File: config.mk
export PLATFORM = asap7
export DESIGN_NAME = debounce_bank
export DESIGN_NICKNAME = d
export VERILOG_FILES = /design/src/rtl/debounce_bank.sv
export SDC_FILE = /design/constraint.sdc
export NUM_CORES = 1
export LEC_CHECK = 0
export BUFFER_PORTS_ARGS = -buffer_cell BUFx2_ASAP7_75t_R
export CAP_MARGIN = 20
export CORE_MARGIN = 0.75
export CORE_UTILIZATION = 54
export CORNER = BC
export DETAILED_ROUTE_END_ITERATION = 10
export GPL_TIMING_DRIVEN = 0
export PLACE_DENSITY = 0.73
export RECOVER_POWER = 25
export REMOVE_ABC_BUFFERS = 1
export SYNTH_ARGS = -nofsm -noshare
export SYNTH_HDL_FRONTEND = slang
export SYNTH_SLANG_ARGS = --single-unit
File: constraint.sdc
# times in ps, capacitances in fF
create_clock -name clk -period 243 [get_ports clk]
set_input_delay 12.15 -clock clk [delete_from_list [all_inputs] [get_ports clk]]
set_output_delay 12.15 -clock clk [all_outputs]
set_load 1 [all_outputs]
File: src/rtl/debounce_bank.sv
// N-channel input conditioner: 2-flop synchroniser, debounce filter, clean level,
// one-cycle rise/fall pulses and optional auto-repeat press pulses.
module debounce_bank #(
  parameter int N               = 4,
  parameter int CLK_HZ          = 50_000_000,
  parameter int DEBOUNCE_MS     = 30,
  parameter int REPEAT_EN       = 0,
  parameter int REPEAT_DELAY_MS = 500,
  parameter int REPEAT_RATE_MS  = 100
) (
  input  logic         clk,
  input  logic         reset,
  input  logic [N-1:0] x,
  output logic [N-1:0] level,
  output logic [N-1:0] rise,
  output logic [N-1:0] fall,
  output logic [N-1:0] press,
  output logic         any
);

  localparam int PERIOD = CLK_HZ / 1000 * DEBOUNCE_MS;
  localparam int RDLY   = CLK_HZ / 1000 * REPEAT_DELAY_MS;
  localparam int RRATE  = CLK_HZ / 1000 * REPEAT_RATE_MS;
  localparam int RMAX   = (RDLY > RRATE) ? RDLY : RRATE;
  localparam int CW     = $clog2(PERIOD + 1);
  localparam int RW     = $clog2(RMAX + 1);

  if (PERIOD < 1 || RDLY < 1 || RRATE < 1) begin : g_bad_param
    $error("debounce_bank: PERIOD, RDLY and RRATE must all be >= 1");
  end

  typedef enum logic [1:0] {
    R_IDLE,
    R_DELAY,
    R_REPEAT
  } rep_state_e;

  logic [N-1:0] sync1_q, sync2_q;

  // NOTE: sequential state uses non-blocking (<=) so every flop samples pre-edge values.
  always_ff @(posedge clk) begin
    if (reset) begin
      sync1_q <= '0;
      sync2_q <= '0;
    end else begin
      sync1_q <= x;
      sync2_q <= sync1_q;
    end
  end

  for (genvar i = 0; i < N; i++) begin : g_ch
    logic [CW-1:0] cnt_q, cnt_d;
    logic [RW-1:0] rcnt_q, rcnt_d;
    logic          level_q, level_d;
    logic          rise_q, rise_d;
    logic          fall_q, fall_d;
    logic          press_q, press_d;
    logic          rep_pulse;
    rep_state_e    state_q, state_d;

    // NOTE: every always_comb output gets a default first so no latch is inferred.
    always_comb begin
      level_d = level_q;
      cnt_d   = '0;
      if (sync2_q[i] != level_q) begin
        if (cnt_q == CW'(PERIOD - 1)) level_d = ~level_q;
        else                          cnt_d   = cnt_q + 1'b1;
      end
      rise_d = level_d & ~level_q;
      fall_d = ~level_d & level_q;
    end

    // Repeat FSM decides from level_d so the rise edge and the DELAY entry share one clock.
    always_comb begin
      state_d   = state_q;
      rcnt_d    = rcnt_q;
      rep_pulse = 1'b0;
      if (REPEAT_EN == 0 || !level_d) begin
        state_d = R_IDLE;
        rcnt_d  = '0;
      end else begin
        case (state_q)
          R_IDLE: begin
            if (rise_d) begin
              state_d = R_DELAY;
              rcnt_d  = '0;
            end
          end
          R_DELAY: begin
            if (rcnt_q == RW'(RDLY - 1)) begin
              rep_pulse = 1'b1;
              rcnt_d    = '0;
              state_d   = R_REPEAT;
            end else begin
              rcnt_d = rcnt_q + 1'b1;
            end
          end
          R_REPEAT: begin
            if (rcnt_q == RW'(RRATE - 1)) begin
              rep_pulse = 1'b1;
              rcnt_d    = '0;
            end else begin
              rcnt_d = rcnt_q + 1'b1;
            end
          end
          default: begin
            state_d = R_IDLE;
            rcnt_d  = '0;
          end
        endcase
      end
      press_d = rise_d | rep_pulse;
    end

    // NOTE: reset clears all state, including counters, so a held input re-qualifies from scratch.
    always_ff @(posedge clk) begin
      if (reset) begin
        cnt_q   <= '0;
        rcnt_q  <= '0;
        level_q <= 1'b0;
        rise_q  <= 1'b0;
        fall_q  <= 1'b0;
        press_q <= 1'b0;
        state_q <= R_IDLE;
      end else begin
        cnt_q   <= cnt_d;
        rcnt_q  <= rcnt_d;
        level_q <= level_d;
        rise_q  <= rise_d;
        fall_q  <= fall_d;
        press_q <= press_d;
        state_q <= state_d;
      end
    end

    assign level[i] = level_q;
    assign rise[i]  = rise_q;
    assign fall[i]  = fall_q;
    assign press[i] = press_q;
  end

  assign any = |level;

endmodule

==> results of run 1 <==
-- per-stage QoR --
| stage | area, um2 | worst slack (ps) |
|---|---|---|
| floorplan | 63.2 | 27.6 |
| global placement | 67.2 | 10.6 |
| detailed placement | 67.2 | 8.51 |
| CTS | 71.0 | 13.5 |
| global route | 71.0 | 4.68 |
| finish | 71.0 | 9.67 |
-- synthesized netlist by cell type (3+ instances only) --
cell type | instances | area (um2)
DFFHQNx1 | 104 | 30.3
OAI21x1 | 18 | 2.10
AND2x2 | 28 | 2.45
NAND2x1 | 48 | 4.20
OA21x2 | 3 | 0.306
XOR2x2 | 17 | 2.73
XNOR2x2 | 4 | 0.642
OA211x2 | 5 | 0.583
BUFx3 | 5 | 0.437
AND3x1 | 61 | 5.34
OR5x1 | 15 | 1.75
OR4x1 | 31 | 3.16
OR2x2 | 19 | 1.66
BUFx6f | 4 | 0.583
NOR2x1 | 12 | 1.05
INVx1 | 35 | 1.53
OR3x1 | 35 | 3.06
AND3x2 | 4 | 0.408
BUFx2 | 20 | 1.46
-- flip-flops by register name, summed over array words and instances, names as in the netlist --
register,cells
g_ch.level_q,4
sync2_q,4
g_ch.press_q,4
sync1_q,4
g_ch.fall_q,4
g_ch.cnt_q,84
-- worst paths after layout --
path	to	slack (ps)	cells after the start
min reg2reg	sync2_q[2]	34	1
max reg2reg	g_ch[2].cnt_q[14]	10	5
min	g_ch[1].press_q	4	4
max	g_ch[2].cnt_q[14]	10	5
-- power groups by stage --
| stage | clock [mW] | combinational, mW | sequential, mW |
|---|---|---|---|
| after floorplan | 0 | 0.0118 | 0.672 |
| after CTS | 0.539 | 0.0216 | 0.646 |
| after global routing | 0.559 | 0.0227 | 0.646 |
| final | 0.533 | 0.0216 | 0.646 |
| after detailed placement | 0 | 0.0167 | 0.672 |
| after global placement | 0 | 0.0166 | 0.672 |
-- cell type report --
class / instances / area (um2) / area share, %
Inverter: 35 / 1.53 / 2.16
Sequential cell: 104 / 30.3 / 42.7
Timing Repair Buffer: 36 / 2.62 / 3.70
Clock buffer: 16 / 2.84 / 4.00
Multi-Input combinational cell: 314 / 31.4 / 44.2
Tap cell: 80 / 2.33 / 3.28
-- cell usage in the layout, fill, tap and decap left out, types with 15 or more instances in the layout --
cell type	netlist	routed
DFFHQNx1	104	104
AND3x1	61	61
NAND2x1	48	48
BUFx2	20	36
INVx1	35	35
OR3x1	35	35
OR4x1	31	31
AND2x2	28	28
OR2x2	19	19
OAI21x1	18	18
XOR2x2	17	17
OR5x1	15	15
-- worst max-delay path, delay by kind of cell (launching register included) --
kind	cells	cell delay, ps
flops	1	51
compound gates	1	42
simple gates	4	132
-- layer usage --
layer | vias up | wire length, um | global-route usage [%]
M7 | - | 0 | 0
M3 | 121 | 442 | 14.8
M6 | 0 | 0 | 0
M4 | 23 | 47 | 1.77
M1 | 1677 | - | -
M5 | 0 | 23 | 2.80
M2 | 2105 | 401 | 18.6
-- what timing repair did --
| item | in CTS | in global routing |
|---|---|---|
| gates resized for setup | 0 | 0 |
| endpoints found under the hold margin | 12 | 0 |
| hold buffers | 14 | 0 |
-- kinds of logic (layout without fill, tap and decap cells) --
logic type	after synthesis	in the layout	share of synthesized area, %
AO/OA/AOI/OAI	29	29	5.06
buffers and inverters	64	87	6.10
flip-flops	104	104	46.2
XOR/XNOR	22	22	5.39
AND/OR/NAND/NOR	263	263	37.3
==> results_dict.tcl, run 1 <==
set metrics [dict create \
    synthCells 482 \
    syn_avg_cell_area_um2 0.136 \
    synth_seq_cells 104 \
    diodes 0 \
    crit_fanout 21 \
    fillers 611 \
    gr-usage-all-layers_pct 7.71 \
    grt_pass1_vias 3785 \
    avgRoutedWirePerCell_um 1.56 \
    cts.sinks 104 \
    hold_viol 0 \
    die-width_um 12.5 \
    h-tree-depth 3 \
    clk_pin_slew_ps 22 \
    synthFlopType "DFFHQNx1" \
    hold_slack_ps 4.24 \
    p_per_area_mw_per_mm2 16900 \
    yosys_warnings 1 \
    syn_to_final_growth_pct 8.10 \
    ir_drop_mv 8.79 \
    ios 23 \
    cp-start-kind "flip-flop" \
    async_reset_ff_share_pct 0 \
    path_cells "OR4x1, NOR3x1, AND4x2, NOR3x2, OA211x2" \
    instances_no_fill 585 \
    initialDrtViolationCount 82 \
    insertion_delay_ps 50 \
    dp.cells 555 \
    r2r_start "g_ch[2].cnt_q[0]" \
    slew-limit-headroom_pct 80.8 \
    cp-end-kind "flip-flop" \
    setup.worst_path.start "g_ch[2].cnt_q[0]" \
    cts_setup_buffers 0 \
    fin_crit_sh_pct 96.0 \
    drc_errors 0 \
    rsz0062_at_grt "false" \
    drv_cap 0 \
    final_util_pct 59.7 \
    max_stage_delay_ps 52 \
    p_leak_nw 42.8 \
    worst_ep_arrival_time_ps 282 \
    die_height_um 12.5 \
    setup_viol 0 \
    swShare_pct 19.0 \
    worstHoldPathType "in -> reg" \
    combinationalPowerShare_pct 1.8 \
    fin_tns_setup_ps 0 \
    drv_slew 0 \
    tightest_slew_ps 61.5 \
    p_sw_mw 0.228 \
    via_count 3926 \
    layout.nets 506 \
    port_buffers 22 \
    clock-skew-final_ps 3.67 \
    place_congestion 0.528 \
    cts_buffers 9 \
    grt_pass1_wl_mm 1.59 \
    initial_core_util_pct 55.2 \
    synth.distinct_cells 31 \
    p_int_mw 0.972 \
    antenna_left 0 \
    max_clock_freq_ghz 4.29 \
    synth-seq-area-share_pct 46.2 \
    crit_required_ps 292 \
    min_period_ps 233 \
    drt_pre_antenna_iters 4 \
    routed_wl_um 915 \
    cts-root-buf "BUFx4" \
    p_seq_share_pct 53.8 \
    pwr-share-clk_pct 44.4 \
    slowest_stage "OR4x1" \
    outcome "finished, final reports clean" \
    dieArea_um2 157 \
    rows 40 \
    drive_gt1_share_pct 27.3 \
    fin_total_pwr_mw 1.20 \
    cts_tree "built" \
    vias_per_cell 6.71 \
    crit_type "reg -> reg" \
    clockBufferDepth 2 \
    coreArea_um2 119 \
    netlist_area_um2 65.7 \
    place_hpwl_um 641 \
    grt_max_degree 22 \
    min_from "reset" \
    grt_overflow 0 \
]
(Power assumes the default switching activity.)
==> inputs of run 2 (changes only) <==
--- a/config.mk
+++ b/config.mk
@@ -5,14 +5,15 @@
 export SDC_FILE = /design/constraint.sdc
 export NUM_CORES = 1
 export LEC_CHECK = 0
-export BUFFER_PORTS_ARGS = -buffer_cell BUFx2_ASAP7_75t_R
 export CAP_MARGIN = 20
 export CORE_MARGIN = 0.75
 export CORE_UTILIZATION = 54
 export CORNER = BC
 export DETAILED_ROUTE_END_ITERATION = 10
+export DONT_BUFFER_PORTS = 1
 export GPL_TIMING_DRIVEN = 0
-export PLACE_DENSITY = 0.73
+export MAX_ROUTING_LAYER = M5
+export PLACE_DENSITY = 0.72
 export RECOVER_POWER = 25
 export REMOVE_ABC_BUFFERS = 1
 export SYNTH_ARGS = -nofsm -noshare
==> run 2 against run 1 <==
Clock power is 22% lower. Design area decreased by 2.7%. Highest routed layer unchanged. Maximum frequency up 1.5%.
==> results_dict.tcl, run 2 (synthesis results as in run 1) <==
set metrics [dict create \
    outcome "finished, final reports clean" \
    insertion_delay_ps 49 \
    hold_viol 0 \
    crit_fanout 21 \
    place_hpwl_um 635 \
    slowest_stage "OR4x1" \
    layout_common_cells "DFFHQNx1 (104), AND3x1 (61), NAND2x1 (48), INVx1 (35), OR3x1 (35)" \
    rows 40 \
    drv_slew 0 \
    setup.worst_path.start "g_ch[2].cnt_q[0]" \
    die-width_um 12.5 \
    die_height_um 12.5 \
    clock-skew-final_ps 3.81 \
    drt_pre_antenna_iters 3 \
    hold_slack_ps 4.36 \
    cp-end-kind "flip-flop" \
    crit_required_ps 291 \
    clk_pin_slew_ps 21 \
    clockBufferDepth 2 \
    ir_drop_mv 6.40 \
    worst_ep_arrival_time_ps 278 \
    p_leak_nw 40.8 \
    critPathCapture "g_ch[2].cnt_q[14]" \
    cts.sinks 104 \
    tightest_slew_ps 60.7 \
    cts_tree "built" \
    drv_cap 0 \
    h-tree-depth 3 \
    layout.cells.most_common "DFFHQNx1" \
    largest_reg_flops 84 \
    max_clock_freq_ghz 4.35 \
    p_per_area_mw_per_mm2 15700 \
    cts_buffers 9 \
    top_register "g_ch.cnt_q" \
    reg2reg_to "g_ch[2].cnt_q[14]" \
    max_stage_delay_ps 52 \
    coreArea_um2 119 \
    cts_setup_buffers 0 \
    vias_per_cell 6.83 \
    instances_no_fill 569 \
    grt_pass1_wl_mm 1.56 \
    worstHoldPathType "in -> reg" \
    rrSetupSlack_ps 13 \
    routed_wl_um 887 \
    min_period_ps 230 \
    cp-start-kind "flip-flop" \
    path_cells "OR4x1, NOR3x1, AND4x2, NOR3x2, OA211x2" \
    place_congestion 0.534 \
    wl_m3_um 420 \
    dp.cells 533 \
    r2r_start "g_ch[2].cnt_q[0]" \
    rsz0062_at_grt "false" \
    fin_tns_setup_ps 0 \
    ff2ff_path_depth 5 \
    grt_pass1_vias 3661 \
    ios 23 \
    diodes 0 \
    crit_type "reg -> reg" \
    initialDrtViolationCount 144 \
    slew-limit-headroom_pct 81.0 \
    drive_gt1_share_pct 24.9 \
    via_count 3889 \
    port_buffers 0 \
    m2_length_um 400 \
    layout.nets 490 \
    grt_max_degree 22 \
    syn_to_final_growth_pct 5.17 \
    initial_core_util_pct 55.2 \
    avgRoutedWirePerCell_um 1.56 \
    m4_length_um 43 \
    grt_overflow 0 \
    dieArea_um2 157 \
    fin_crit_sh_pct 94.6 \
    cts-root-buf "BUFx4" \
    setup_viol 0 \
    drc_errors 0 \
    gr-usage-all-layers_pct 9.82 \
    antenna_left 0 \
]
## run 2: how the worst min path moves through the flow
stage / end / cells past startpoint / slack, ps / startpoint
6_report: g_ch[3].press_q / 4 / 4 / reset
5_1_grt: g_ch[3].fall_q / 4 / 3 / reset
4_1_cts: g_ch[3].press_q / 4 / 3 / reset
3_5_place_dp: sync2_q[3] / 1 / 10 / reset
3_3_place_gp: sync2_q[0] / 1 / 10 / reset
2_1_floorplan: sync2_q[0] / 1 / 7 / reset
## run 2: timing repair
action                                  in CTS  in global routing
gates resized for setup                      0                  0
hold buffers                                20                  0
endpoints found under the setup margin       0                  0
hold endpoints to repair                    37                  0
## run 2: worst max-delay path: cells and delay by family, from the launching register on
kind | cells | cell delay (ps)
DFF | 1 | 51
and+or+nand+nor | 4 | 130
AOI/OAI and AO/OA | 1 | 42
## run 2: metrics by stage
stage          power (mW)  setup slack [ps]  area, um2  util [%]
2_1_floorplan       0.684              27.6       63.2         -
5_1_grt              1.11              3.30       69.1      58.1
3_5_place_dp        0.685              9.57       65.6      55.1
4_1_cts              1.09              13.8       69.1      58.1
3_3_place_gp        0.685              11.6       65.6      55.1
6_report             1.09              13.1       69.1      58.1
## run 2: per-layer routing
layer	global-route usage [%]	vias up	part of all wire [%]
M1	-	1646	-
M2	18.3	2089	45
M3	14.0	126	47
M4	1.93	28	4.8
M5	2.91	0	2.5
M6	-	0	0
M7	-	-	0
## run 2: cell type report
class | instances | area, um2
timing repair buffer | 20 | 1.46
inverter | 35 | 1.53
fill | 602 | 49.9
sequential | 104 | 30.3
clock buffer | 16 | 2.08
tap | 80 | 2.33
multi-input combinational | 314 | 31.4
## run 2: power by group
part / internal, mW / switching [mW]
clock: 0.211 / 0.207
combinational: 0.0112 / 0.0108
sequential: 0.643 / 0.00309
total: 0.865 / 0.220
==> inputs of run 3 (changes only) <==
--- a/config.mk
+++ b/config.mk
@@ -5,15 +5,18 @@
 export SDC_FILE = /design/constraint.sdc
 export NUM_CORES = 1
 export LEC_CHECK = 0
+export ABC_CLOCK_PERIOD_IN_PS = 243
 export CAP_MARGIN = 20
+export CELL_PAD_IN_SITES_DETAIL_PLACEMENT = 0
+export CELL_PAD_IN_SITES_GLOBAL_PLACEMENT = 1
 export CORE_MARGIN = 0.75
-export CORE_UTILIZATION = 54
+export CORE_UTILIZATION = 51
 export CORNER = BC
 export DETAILED_ROUTE_END_ITERATION = 10
 export DONT_BUFFER_PORTS = 1
 export GPL_TIMING_DRIVEN = 0
 export MAX_ROUTING_LAYER = M5
-export PLACE_DENSITY = 0.72
+export PLACE_DENSITY_LB_ADDON = 0.1
 export RECOVER_POWER = 25
 export REMOVE_ABC_BUFFERS = 1
 export SYNTH_ARGS = -nofsm -noshare
==> run 3 against run 2 <==
Combinational power about the same. Register-to-register slack about the same. Clock power down 4%. Sequential share of layout area is essentially flat. Cell count rose by 0.35%. Total power shrank 1.4%. Clock skew down 0.18 ps. Setup slack got worse by 0.15 ps. Routed wire length increased by 4.4%. Critical path depth stayed put. Worst hold slack improved by 0.60 ps. Non-clock buffer count stayed put. Critical endpoint is now g_ch[2].cnt_q[18]. Largest cell class unchanged.
==> results_dict.tcl, run 3 (synthesis results as in run 1) <==
set metrics [dict create \
    outcome "finished, final reports clean" \
    layout_common_cells "DFFHQNx1 (104), AND3x1 (61), NAND2x1 (48), INVx1 (35), OR3x1 (35)" \
    layout.cells.most_common "DFFHQNx1" \
    grt_overflow 0 \
    largest_reg_flops 84 \
    cts_resized 0 \
    die_height_um 12.8 \
    cts_setup_buffers 0 \
    antenna_left 0 \
    crit_type "reg -> reg" \
    top_register "g_ch.cnt_q" \
    crit_fanout 21 \
    max_stage_delay_ps 52 \
    initialDrtViolationCount 115 \
    p_per_area_mw_per_mm2 15500 \
    vias_per_cell 6.73 \
    dieArea_um2 165 \
    crit_required_ps 292 \
    worst_ep_arrival_time_ps 279 \
    cts-root-buf "BUFx4" \
    place_hpwl_um 628 \
    worstHoldPathType "in -> reg" \
    place_congestion 0.516 \
    hold_buffers 20 \
    min_period_ps 230 \
    setup_viol 0 \
    clockBufferDepth 2 \
    slew-limit-headroom_pct 80.4 \
    cp-start-kind "flip-flop" \
    fin_crit_sh_pct 94.7 \
    gr-usage-all-layers_pct 9.57 \
    cts_buffers 9 \
    ios 23 \
    fin_tns_setup_ps 0 \
    via_count 3841 \
    place_area_um2 65.6 \
    initial_core_util_pct 52.3 \
    fin_total_pwr_mw 1.07 \
    p_leak_nw 40.7 \
    hold_viol 0 \
    insertion_delay_ps 49 \
    port_buffers 0 \
    ir_drop_mv 4.84 \
    diodes 0 \
    grt_pass1_wl_mm 1.61 \
    rsz0062_at_grt "false" \
    clk_pin_slew_ps 21 \
    drv_slew 0 \
    ff2ff_path_depth 5 \
    rows 41 \
    path_cells "OR4x1, NOR3x1, AND4x2, NOR3x2, OA211x2" \
    hold_depth 4 \
    cts.sinks 104 \
    routed_wl_um 926 \
    avgRoutedWirePerCell_um 1.62 \
    grt_pass1_vias 3701 \
    drive_gt1_share_pct 24.9 \
    drc_errors 0 \
    fillers 665 \
    slowest_stage "OR4x1" \
    die-width_um 12.8 \
    final_cell_area_um2 69.0 \
    layout.nets 490 \
    syn_to_final_growth_pct 5.06 \
    coreArea_um2 126 \
    drt_pre_antenna_iters 3 \
    cts_tree "built" \
    clock-skew-final_ps 3.62 \
    grt_max_degree 22 \
    drv_cap 0 \
    cp-end-kind "flip-flop" \
    h-tree-depth 3 \
    max_clock_freq_ghz 4.35 \
    tightest_slew_ps 62.8 \
]
==> run 3: cell count changes in the layout (fill, tap and decap cells not counted) <==
cell and change:
BUFx4f -3, BUFx2 +2, INVx3 +1
==> run 3: cell type report <==
class,instances,area [um2],area share (%)
inverters,35,1.53,2.22
multi-input cells,314,31.4,45.4
clock buffers,15,1.88,2.72
repair buffers,20,1.46,2.11
flip-flops and latches,104,30.3,43.9
well taps,82,2.39,3.46
clock inverters,1,0.0729,0.106
==> run 3: through the flow <==
step / hold WS [ps] / setup WS [ps] / instances / util [%]
finish: 4.96 / 13.0 / 571 / 55.0
CTS: 3.78 / 13.1 / 571 / 55.0
global placement: 10.1 / 8.83 / 535 / 52.3
global route: 3.19 / 5.03 / 571 / 55.0
floorplan: 7.36 / 27.6 / 453 / -
detailed placement: 10.2 / 8.29 / 535 / 52.3
==> run 3: final timing paths <==
check,start,endpoint,slack (ps)
setup / recovery,g_ch[2].cnt_q[0],g_ch[2].cnt_q[18],13
hold reg to reg,sync1_q[1],sync2_q[1],30
hold / removal,reset,g_ch[3].press_q,5
setup reg to reg,g_ch[2].cnt_q[0],g_ch[2].cnt_q[18],13
==> run 3: metal layers <==
layer / up-vias / global-route usage (%) / routed length, um
M4: 22 / 3.06 / 42
M5: 0 / 1.49 / 14
M1: 1646 / - / -
M2: 2080 / 17.2 / 422
M7: - / - / 0
M6: 0 / - / 0
M3: 93 / 14.2 / 446
==> run 3: power breakdown <==
part           leakage (nW)  internal (mW)  switching [mW]
combinational          22.0         0.0112          0.0107
clock                  1.59          0.194           0.208
sequential             17.1          0.643         0.00307
total                  40.7          0.848           0.222
==> run 3: critical path, delay by kind of cell, from the launching register on <==
family,cells,cell delay (ps)
compound gates,1,42
simple gates,4,131
flops,1,51
